`src/rtl/pe_frame_sched_pkg.sv`:
```
// Shared types and constants for the frame scheduler: FSM state encoding,
// default image geometry and the reset value of the latched opcode.
package pe_frame_sched_pkg;

    typedef enum logic [2:0] {
        IDLE  = 3'd0,
        PRIME = 3'd1,
        RUN   = 3'd2,
        FLUSH = 3'd3,
        DRAIN = 3'd4,
        DONE  = 3'd5
    } state_t;

    localparam int DEF_IMG_W = 320;
    localparam int DEF_IMG_H = 240;

    localparam logic [2:0] FUNC_RST = 3'h7;

endpackage

```
`src/rtl/pe_frame_delay.sv`:
```
// Fixed-latency, non-stalling valid/address delay line that aligns the
// window-center address with the processed pixel leaving the PE.
module pe_frame_delay #(
    parameter int LAT    = 2,
    parameter int ADDR_W = 17
) (
    input  logic              clk,
    input  logic              rst,
    input  logic              src_vld,
    input  logic [ADDR_W-1:0] src_addr,
    output logic              dly_vld,
    output logic [ADDR_W-1:0] dly_addr
);

    logic              vld_p  [LAT];
    logic [ADDR_W-1:0] addr_p [LAT];

    always_ff @(posedge clk or posedge rst) begin
        if (rst) begin
            for (int i = 0; i < LAT; i++) begin
                vld_p[i]  <= 1'b0;
                addr_p[i] <= '0;
            end
        end else begin
            vld_p[0]  <= src_vld;
            addr_p[0] <= src_addr;
            for (int i = 1; i < LAT; i++) begin
                vld_p[i]  <= vld_p[i-1];
                addr_p[i] <= addr_p[i-1];
            end
        end
    end

    assign dly_vld  = vld_p[LAT-1];
    assign dly_addr = addr_p[LAT-1];

endmodule

```
`src/rtl/pe_frame_sched.sv`:
```
// Frame scheduler: walks a step counter over the image, issues source reads and
// delayed write-backs for a 3x3 PE. Optional busy-cycle counter: PE_FRAME_SCHED_PERF_EN.
module pe_frame_sched
    import pe_frame_sched_pkg::*;
#(
    parameter int IMG_W    = DEF_IMG_W,
    parameter int IMG_H    = DEF_IMG_H,
    parameter int ADDR_W   = 17,
    parameter int PIPE_LAT = 2
) (
    input  logic              clk,
    input  logic              rst,
    input  logic              start,
    input  logic [2:0]        func,
    input  logic              gray,
    input  logic              pause,
    output logic              busy,
    output logic [2:0]        func_lat,
    output logic              gray_lat,
    output logic              rd_en,
    output logic [ADDR_W-1:0] rd_addr,
    output logic              wr_valid,
    output logic [ADDR_W-1:0] wr_addr,
    output logic              cnt_start,
    output logic              done,
    output logic [31:0]       perf_cycles
);

    localparam int N  = IMG_W * IMG_H;
    localparam int SW = ADDR_W + 1;

    state_t            state;
    logic [SW-1:0]     s;
    logic              scan;
    logic              ctr_vld;
    logic [ADDR_W-1:0] ctr_addr;

    assign scan     = (state == PRIME) || (state == RUN) || (state == FLUSH);
    assign rd_en    = scan && !pause && (s < SW'(N));
    assign rd_addr  = rd_en ? s[ADDR_W-1:0] : '0;
    // The center trails the read pointer by one row plus one pixel.
    assign ctr_vld  = ((state == RUN) || (state == FLUSH)) && !pause;
    assign ctr_addr = ctr_vld ? (s[ADDR_W-1:0] - ADDR_W'(IMG_W + 1)) : '0;

    always_ff @(posedge clk or posedge rst) begin
        if (rst) begin
            state    <= IDLE;
            s        <= '0;
            busy     <= 1'b0;
            done     <= 1'b0;
            func_lat <= FUNC_RST;
            gray_lat <= 1'b0;
        end else begin
            done <= 1'b0;
            case (state)
                IDLE: begin
                    if (start) begin
                        state    <= PRIME;
                        s        <= '0;
                        busy     <= 1'b1;
                        func_lat <= func;
                        gray_lat <= gray;
                    end
                end
                PRIME: begin
                    if (!pause) begin
                        s <= s + 1'b1;
                        if (s == SW'(IMG_W)) state <= RUN;
                    end
                end
                RUN: begin
                    if (!pause) begin
                        s <= s + 1'b1;
                        if (s == SW'(N - 1)) state <= FLUSH;
                    end
                end
                FLUSH: begin
                    if (!pause) begin
                        if (s == SW'(N + IMG_W)) begin
                            state <= DRAIN;
                            s     <= '0;
                        end else begin
                            s <= s + 1'b1;
                        end
                    end
                end
                // s is reused to count out the pipeline latency; pause is ignored here.
                DRAIN: begin
                    if (s == SW'(PIPE_LAT - 1)) begin
                        state <= DONE;
                        done  <= 1'b1;
                    end else begin
                        s <= s + 1'b1;
                    end
                end
                DONE: begin
                    state <= IDLE;
                    s     <= '0;
                    busy  <= 1'b0;
                end
                default: state <= IDLE;
            endcase
        end
    end

    pe_frame_delay #(
        .LAT    (PIPE_LAT),
        .ADDR_W (ADDR_W)
    ) u_delay (
        .clk      (clk),
        .rst      (rst),
        .src_vld  (ctr_vld),
        .src_addr (ctr_addr),
        .dly_vld  (wr_valid),
        .dly_addr (wr_addr)
    );

    // Addresses are unique within a job, so address 0 marks the first write.
    assign cnt_start = wr_valid && (wr_addr == '0);

`ifdef PE_FRAME_SCHED_PERF_EN
    logic [31:0] perf_q;

    always_ff @(posedge clk or posedge rst) begin
        if (rst) begin
            perf_q <= '0;
        end else if ((state == IDLE) && start) begin
            perf_q <= '0;
        end else if (busy && (perf_q != 32'hFFFF_FFFF)) begin
            perf_q <= perf_q + 32'd1;
        end
    end

    assign perf_cycles = perf_q;
`else
    assign perf_cycles = '0;
`endif

endmodule

```
`config.mk`:
```
export PLATFORM = asap7
export DESIGN_NAME = pe_frame_sched
export DESIGN_NICKNAME = d
export VERILOG_FILES = /design/src/rtl/pe_frame_sched_pkg.sv /design/src/rtl/pe_frame_delay.sv /design/src/rtl/pe_frame_sched.sv
export SDC_FILE = /design/constraint.sdc
export NUM_CORES = 1
export LEC_CHECK = 0
export BUFFER_PORTS_ARGS = -buffer_cell BUFx2_ASAP7_75t_R
export CAP_MARGIN = 10
export CORE_MARGIN = 1
export CORE_UTILIZATION = 52
export CORNER = BC
export CTS_CLUSTER_DIAMETER = 20
export DETAILED_ROUTE_END_ITERATION = 8
export PLACE_DENSITY_LB_ADDON = 0.12
export SLEW_MARGIN = 30
export SYNTH_ARGS = -nofsm -noshare
export SYNTH_HDL_FRONTEND = slang
export SYNTH_HIERARCHICAL = 1
export SYNTH_MINIMUM_KEEP_SIZE = 0
export SYNTH_SLANG_ARGS = --single-unit
export TNS_END_PERCENT = 10
```
`constraint.sdc`:
```
# times in ps, capacitances in fF
create_clock -name clk -period 290 [get_ports clk]
set_clock_uncertainty 5 [all_clocks]
set_input_delay 29 -clock clk [delete_from_list [all_inputs] [get_ports clk]]
set_output_delay 29 -clock clk [all_outputs]
set_load 0.5 [all_outputs]
```
==> flow_metrics.env, run 1 <==
export IMPL_vias_per_cell=5.664
export IMPL_dieArea_um2=148.6
export IMPL_drive_gt1_share_pct=42.00
export IMPL_grt_pass1_vias=3251
export IMPL_vias=3251
export IMPL_die_w_um=12.19
export IMPL_wl_um=835
export IMPL_cts_sinks=63
export IMPL_postRouteAntennaNets=0
export IMPL_post_cts_resized=0
export IMPL_swShare_pct=39.83
export IMPL_power_frac_seq_pct=38.5
export IMPL_ys_types=39
export IMPL_std_cell_rows=37
export IMPL_synthArstFlopShare_pct=100.0
export IMPL_place_area_um2=58.92
export IMPL_hpwl_um=658.4
export IMPL_drtPass1Iterations=3
export IMPL_setup_viol=0
export IMPL_synthesis_area_um2=54.00
export IMPL_powerDensity_mw_per_mm2=21030
export IMPL_path_clk_slew_ps=23
export IMPL_synth_top_area_share_pct=44.22
export IMPL_power_frac_clock_pct=15.5
export IMPL_synth_top_area_cell="DFFASRHQNx1"
export IMPL_critPathBufInv=3
export IMPL_n_antenna_cell=0
export IMPL_worstPathArrival_ps=238
export IMPL_syn_to_final_growth_pct=13.58
export IMPL_intPower_w=0.0007761
export IMPL_cts_tree="done"
export IMPL_path_max_fanout=11
export IMPL_m2_length_um=276
export IMPL_status="finished, final reports clean"
export IMPL_avgRoutedWirePerCell_um=1.455
export IMPL_crit_path_end_kind="output port"
export IMPL_drc=0
export IMPL_slew_headroom_pct=57.42
export IMPL_p_leak_nw=30.42
export IMPL_cts_buffer_depth=2
export IMPL_irDropWorstVdd_v=0.006409
export IMPL_synthTopCellsByArea="DFFASRHQNx1 (44%), BUFx2 (7.4%), INVx3 (5.0%)"
export IMPL_initialDrtViolationCount=82
export IMPL_wl_m4_um=67
export IMPL_track_usage_pct=7.253
export IMPL_synthFlopType="DFFASRHQNx1"
export IMPL_nets=503
export IMPL_grt_overflow=0
export IMPL_tightest_slew_ps=136.3
export IMPL_top_layer="M5"
export IMPL_start_util_pct=53.25
export IMPL_cap_violations=0
export IMPL_gp_congestion=0.5187
export IMPL_finalMaxSlewViolations=0
export IMPL_path_common_cell="BUFx3"
export IMPL_ioPinCount=83
export IMPL_grt_max_degree=37
export IMPL_max_stage_delay_ps=46
export IMPL_p_comb_share_pct=46.0
export IMPL_stdcell_area_um2=61.34
export IMPL_r2r_cells=5
export IMPL_synth_avg_cell_area_um2=0.1392
export IMPL_hold_slack_ps=11.40
export IMPL_coreArea_um2=101.4
export IMPL_critical_path_cell_chain="BUFx3 > OA211x2 > OAI21x1 > BUFx3 > NOR2x1 > BUFx2"
export IMPL_wl_m3_um=446
export IMPL_layout_commonest_cell="BUFx2"
export IMPL_synth_warnings=33
export IMPL_r2r_end="s[16]"
export IMPL_required_ps=256
export IMPL_worstSetupPathType="flip-flop to output port"
export IMPL_grt_pass1_wl_um=1411
export IMPL_ys_seq_area_share_pct=44.22
export IMPL_rsz0062_at_grt="false"
export IMPL_finalHoldViolations=0
export IMPL_syn_instance_count=388
export IMPL_setup_worst_path_start_class="flip-flop"
export IMPL_crit_family="buffers and inverters"
export IMPL_rr_startpoint="s[1]"
export IMPL_p_switching_w=0.0005138
export IMPL_slowest_stage="DFFASRHQNx1"
export IMPL_min_period_ps=272.2
export IMPL_final_cell_mix="BUFx2 (71), DFFASRHQNx1 (63), TIEHIx1 (63)"
export IMPL_die_y_um=12.19
export IMPL_ctsRootBufferMaster="BUFx2"
export IMPL_fin_crit_sh_pct=93.86
export IMPL_port_buffers=50
export IMPL_tns_ps=0
export IMPL_numCtsBuffers=9
export IMPL_htree_levels=3
export IMPL_fmax_mhz=3674
export IMPL_clock_latency_ps=47
export IMPL_reg2reg_slack_ps=38
export IMPL_ys_ff_latch=63
export IMPL_hp_class="input port to async pin"
export IMPL_final_fill_count=592
-- Yosys cell counts (10+ instances only) --
library cell  number
NAND2x1           10
NOR2x1            29
AND3x1            12
BUFx2             55
OA21x2            23
INVx1             25
AND2x2            19
DFFASRHQNx1       63
OR3x1             11
INVx3             37
XNOR2x2           11
AO21x1            11
-- cell type report --
cell class / instances / area [um^2] / area share (%)
Sequential cell: 63 / 23.88 / 38.94
Multi-Input combinational cell: 187 / 20.15 / 32.85
Timing Repair Buffer: 77 / 5.861 / 9.555
Tie cell: 95 / 4.155 / 6.774
Inverter: 62 / 3.791 / 6.180
Tap cell: 74 / 2.158 / 3.518
Clock buffer: 12 / 0.9769 / 1.593
Clock inverter: 4 / 0.3645 / 0.5942
-- registers in the layout (all words and copies together) (netlist names) --
register / flops
u_delay/dly_addr: 17
func_lat: 3
done: 1
u_delay/vld_p: 1
s: 18
u_delay/dly_vld: 1
state: 3
busy: 1
gray_lat: 1
u_delay/addr_p: 17
-- kinds of logic (layout without fill, tap and decap cells) --
logic type             Yosys count  count (layout)  share of synthesized area [%]
buffers and inverters          135             155                          18.22
AND/OR/NAND/NOR                121             121                          22.38
flip-flops                      63              63                          44.22
AO/OA/AOI/OAI                   49              49                          9.773
XOR/XNOR                        17              17                          5.157
other                            3              95                         0.2430
-- per-stage QoR --
step | util [%] | setup WS [ps] | total power, W | cells
final | 60.48 | 17.82 | 0.001290 | 574
after global routing | 60.48 | 6.782 | 0.001344 | 574
after CTS | 60.24 | 2.752 | 0.001297 | 571
after detailed placement | 58.09 | 44.88 | 0.001091 | 544
after global placement | 58.09 | 46.98 | 0.001086 | 544
after floorplan | - | 63.07 | 0.001067 | 480
-- layer usage --
metal / GRT usage (%) / vias up
M1: - / 1282
M2: 13.81 / 1737
M3: 15.68 / 171
M4: 2.860 / 61
M5: 3.151 / 0
M6: 0 / 0
M7: 0 / -
-- worst max-delay path by stage --
stage,endpoint,slack (ps),depth (start not counted),start
floorplan,s[16],63,6,s[3]
global placement,s[16],47,6,s[14]
detailed placement,s[16],45,6,s[14]
CTS,rd_addr[14],3,5,s[14]
global route,rd_addr[10],7,6,s[13]
finish,rd_addr[15],18,6,s[13]
-- power by group through the flow --
stage / Clock (W) / Sequential (W) / Combinational [W]
final: 0.000200 / 0.000497 / 0.000594
after global routing: 0.000214 / 0.000503 / 0.000626
after CTS: 0.000203 / 0.000497 / 0.000597
after detailed placement: 0 / 0.000519 / 0.000572
after global placement: 0 / 0.000517 / 0.000569
after floorplan: 0 / 0.000479 / 0.000588
-- timing repair --
| action | CTS | global route |
|---|---|---|
| hold buffers | 9 | 1 |
| gates cloned | 0 | 0 |
| endpoints found under the setup margin | 11 | 11 |
| setup buffers | 2 | 2 |
| hold endpoints to repair | 40 | 2 |
-- worst min-delay path: stages --
cell   delay, ps
BUFx2         10
BUFx2         12
BUFx2         14
INVx3         22
Power figures use the tool's default switching activity.
==> run 2: changes to the inputs <==
CORE_UTILIZATION = 45   (was 52)
==> run 2 against run 1 <==
Against the previous run: combinational power about the same; cell area up 1.3%; fmax down 1.3%; sequential share of layout area down 0.48 points; die area up 13%; clock power up 39%; via count down 0.18%; clock-buffer cell count up 1; critical endpoint is now rd_addr[12]; largest cell class unchanged; largest power group unchanged.
==> flow_metrics.env, run 2 (synthesis gave the netlist of run 1 again) <==
export IMPL_largest_register="s"
export IMPL_cts_buffer_depth=2
export IMPL_finalMaxSlewViolations=0
export IMPL_rsz0062_at_grt="false"
export IMPL_drtPass1Iterations=4
export IMPL_ctsRootBufferMaster="BUFx4"
export IMPL_wl_m4_um=64
export IMPL_cts_tree="done"
export IMPL_critPathBufInv=3
export IMPL_dieArea_um2=167.8
export IMPL_vias=3245
export IMPL_grt_max_degree=37
export IMPL_cts_sinks=63
export IMPL_setup_worst_path_start_class="flip-flop"
export IMPL_gp_congestion=0.5226
export IMPL_irDropWorstVdd_v=0.007878
export IMPL_final_fill_count=657
export IMPL_wl_um=849
export IMPL_coreArea_um2=117.8
export IMPL_min_period_ps=275.8
export IMPL_initialDrtViolationCount=46
export IMPL_grt_use_m4_pct=2.369
export IMPL_n_antenna_cell=0
export IMPL_final_cell_mix="DFFASRHQNx1 (63), TIEHIx1 (63), BUFx2 (56)"
export IMPL_critical_path_cell_chain="BUFx3 > AND4x1 > OAI21x1 > BUFx3 > NOR2x1 > BUFx2"
export IMPL_crit_family="buffers and inverters"
export IMPL_setup_viol=0
export IMPL_placed_cells=551
export IMPL_grt_pass1_wl_um=1401
export IMPL_powerDensity_mw_per_mm2=22070
export IMPL_status="finished, final reports clean"
export IMPL_hp_class="input port to flip-flop"
export IMPL_use_m3_pct=13.86
export IMPL_clock_latency_ps=46
export IMPL_path_clk_slew_ps=17
export IMPL_grt_overflow=0
export IMPL_p_leak_nw=31.41
export IMPL_stdcell_count=579
export IMPL_track_usage_pct=6.416
export IMPL_path_common_cell="BUFx3"
export IMPL_required_ps=256
export IMPL_numCtsBuffers=9
export IMPL_avgRoutedWirePerCell_um=1.466
export IMPL_worstPathArrival_ps=242
export IMPL_drive_gt1_share_pct=41.88
export IMPL_ioPinCount=83
export IMPL_std_cell_rows=40
export IMPL_crit_path_end_kind="output port"
export IMPL_cap_violations=0
export IMPL_fin_crit_sh_pct=95.12
export IMPL_port_buffers=50
export IMPL_tns_ps=0
export IMPL_die_y_um=12.95
export IMPL_finalHoldViolations=0
export IMPL_largest_reg_flops=18
export IMPL_slowest_stage="DFFASRHQNx1"
export IMPL_fmax_mhz=3625
export IMPL_m2_length_um=296
export IMPL_nets=502
export IMPL_hpwl_um=661.6
export IMPL_worstSetupPathType="flip-flop to output port"
export IMPL_place_area_um2=59.18
export IMPL_postRouteAntennaNets=0
export IMPL_grt_pass1_vias=3177
export IMPL_drc=0
export IMPL_start_util_pct=45.84
export IMPL_slew_headroom_pct=66.30
export IMPL_max_stage_delay_ps=59
export IMPL_wl_m3_um=440
export IMPL_vias_per_cell=5.604
export IMPL_tightest_slew_ps=107.8
export IMPL_grt_busiest_layer="M3"
export IMPL_path_max_fanout=11
export IMPL_syn_to_final_growth_pct=15.01
export IMPL_htree_levels=3
export IMPL_stdcell_area_um2=62.11
export IMPL_use_m2_pct=12.44
export IMPL_die_w_um=12.95
==> run 2: changes by cell type in the layout (fill, tap and decap cells not counted), sizes merged <==
cell,delta
INV,-1
==> run 2: layer usage <==
metal,share of wire [%],vias up
M7,0,-
M6,0,0
M5,5.5,0
M4,7.5,62
M3,52,152
M2,35,1751
M1,-,1280
==> run 2: where the power goes <==
| part | internal (W) | switching, W |
|---|---|---|
| logic | 0.000301 | 0.000296 |
| clock network | 0.000154 | 0.000123 |
| registers | 0.000403 | 0.0000933 |
| total | 0.000858 | 0.000513 |
==> run 2: worst register-to-register path: cells and delay by family (launching register included) <==
family	cells	stage delay [ps]
and+or+nand+nor	4	99
DFF	1	56
AOI/OAI and AO/OA	1	31
xor gates and xnor gates	1	29
buffers and inverters	1	20
==> run 2: timing repair <==
action                                  in CTS  in global routing
cloned                                       0                  0
hold buffers                                 5                  0
hold endpoints to repair                    40                  0
resized for setup                            0                  0
pin swaps                                    0                  0
setup buffers                                1                  6
endpoints found under the setup margin      11                 11
==> run 2: layout make-up <==
cell class	count	area [um^2]	share of cell area, %
Sequential cell	63	23.88	38.45
Multi-Input combinational cell	187	20.15	32.44
Timing Repair Buffer	76	5.847	9.413
Tie cell	95	4.155	6.690
Inverter	62	3.791	6.103
Tap cell	80	2.333	3.756
Clock buffer	13	1.691	2.723
Clock inverter	3	0.2624	0.4225
==> run 2: final timing paths <==
path	from	end	slack (ps)	cells past startpoint
max in group asynchronous	rst	s[1]	203	4
min in group asynchronous	rst	u_delay/addr_p[30]	3	3
worst max-delay path	state[2]	rd_addr[12]	14	6
worst max register to register	s[12]	s[16]	40	7
worst min register to register	u_delay/addr_p[29]	u_delay/dly_addr[12]	27	1
worst min-delay path	func[0]	func_lat[0]	3	3
==> run 2: per-stage QoR <==
stage               util, %  worst slack [ps]  hold WS, ps  power, W
floorplan                 -             63.07        25.04  0.001067
global placement      50.24             45.97        29.37  0.001091
detailed placement    50.24             44.44        29.43  0.001095
CTS                   52.28             3.539        1.889  0.001377
global route          52.72             5.886       0.6384  0.001424
finish                52.72             14.16        2.652  0.001371
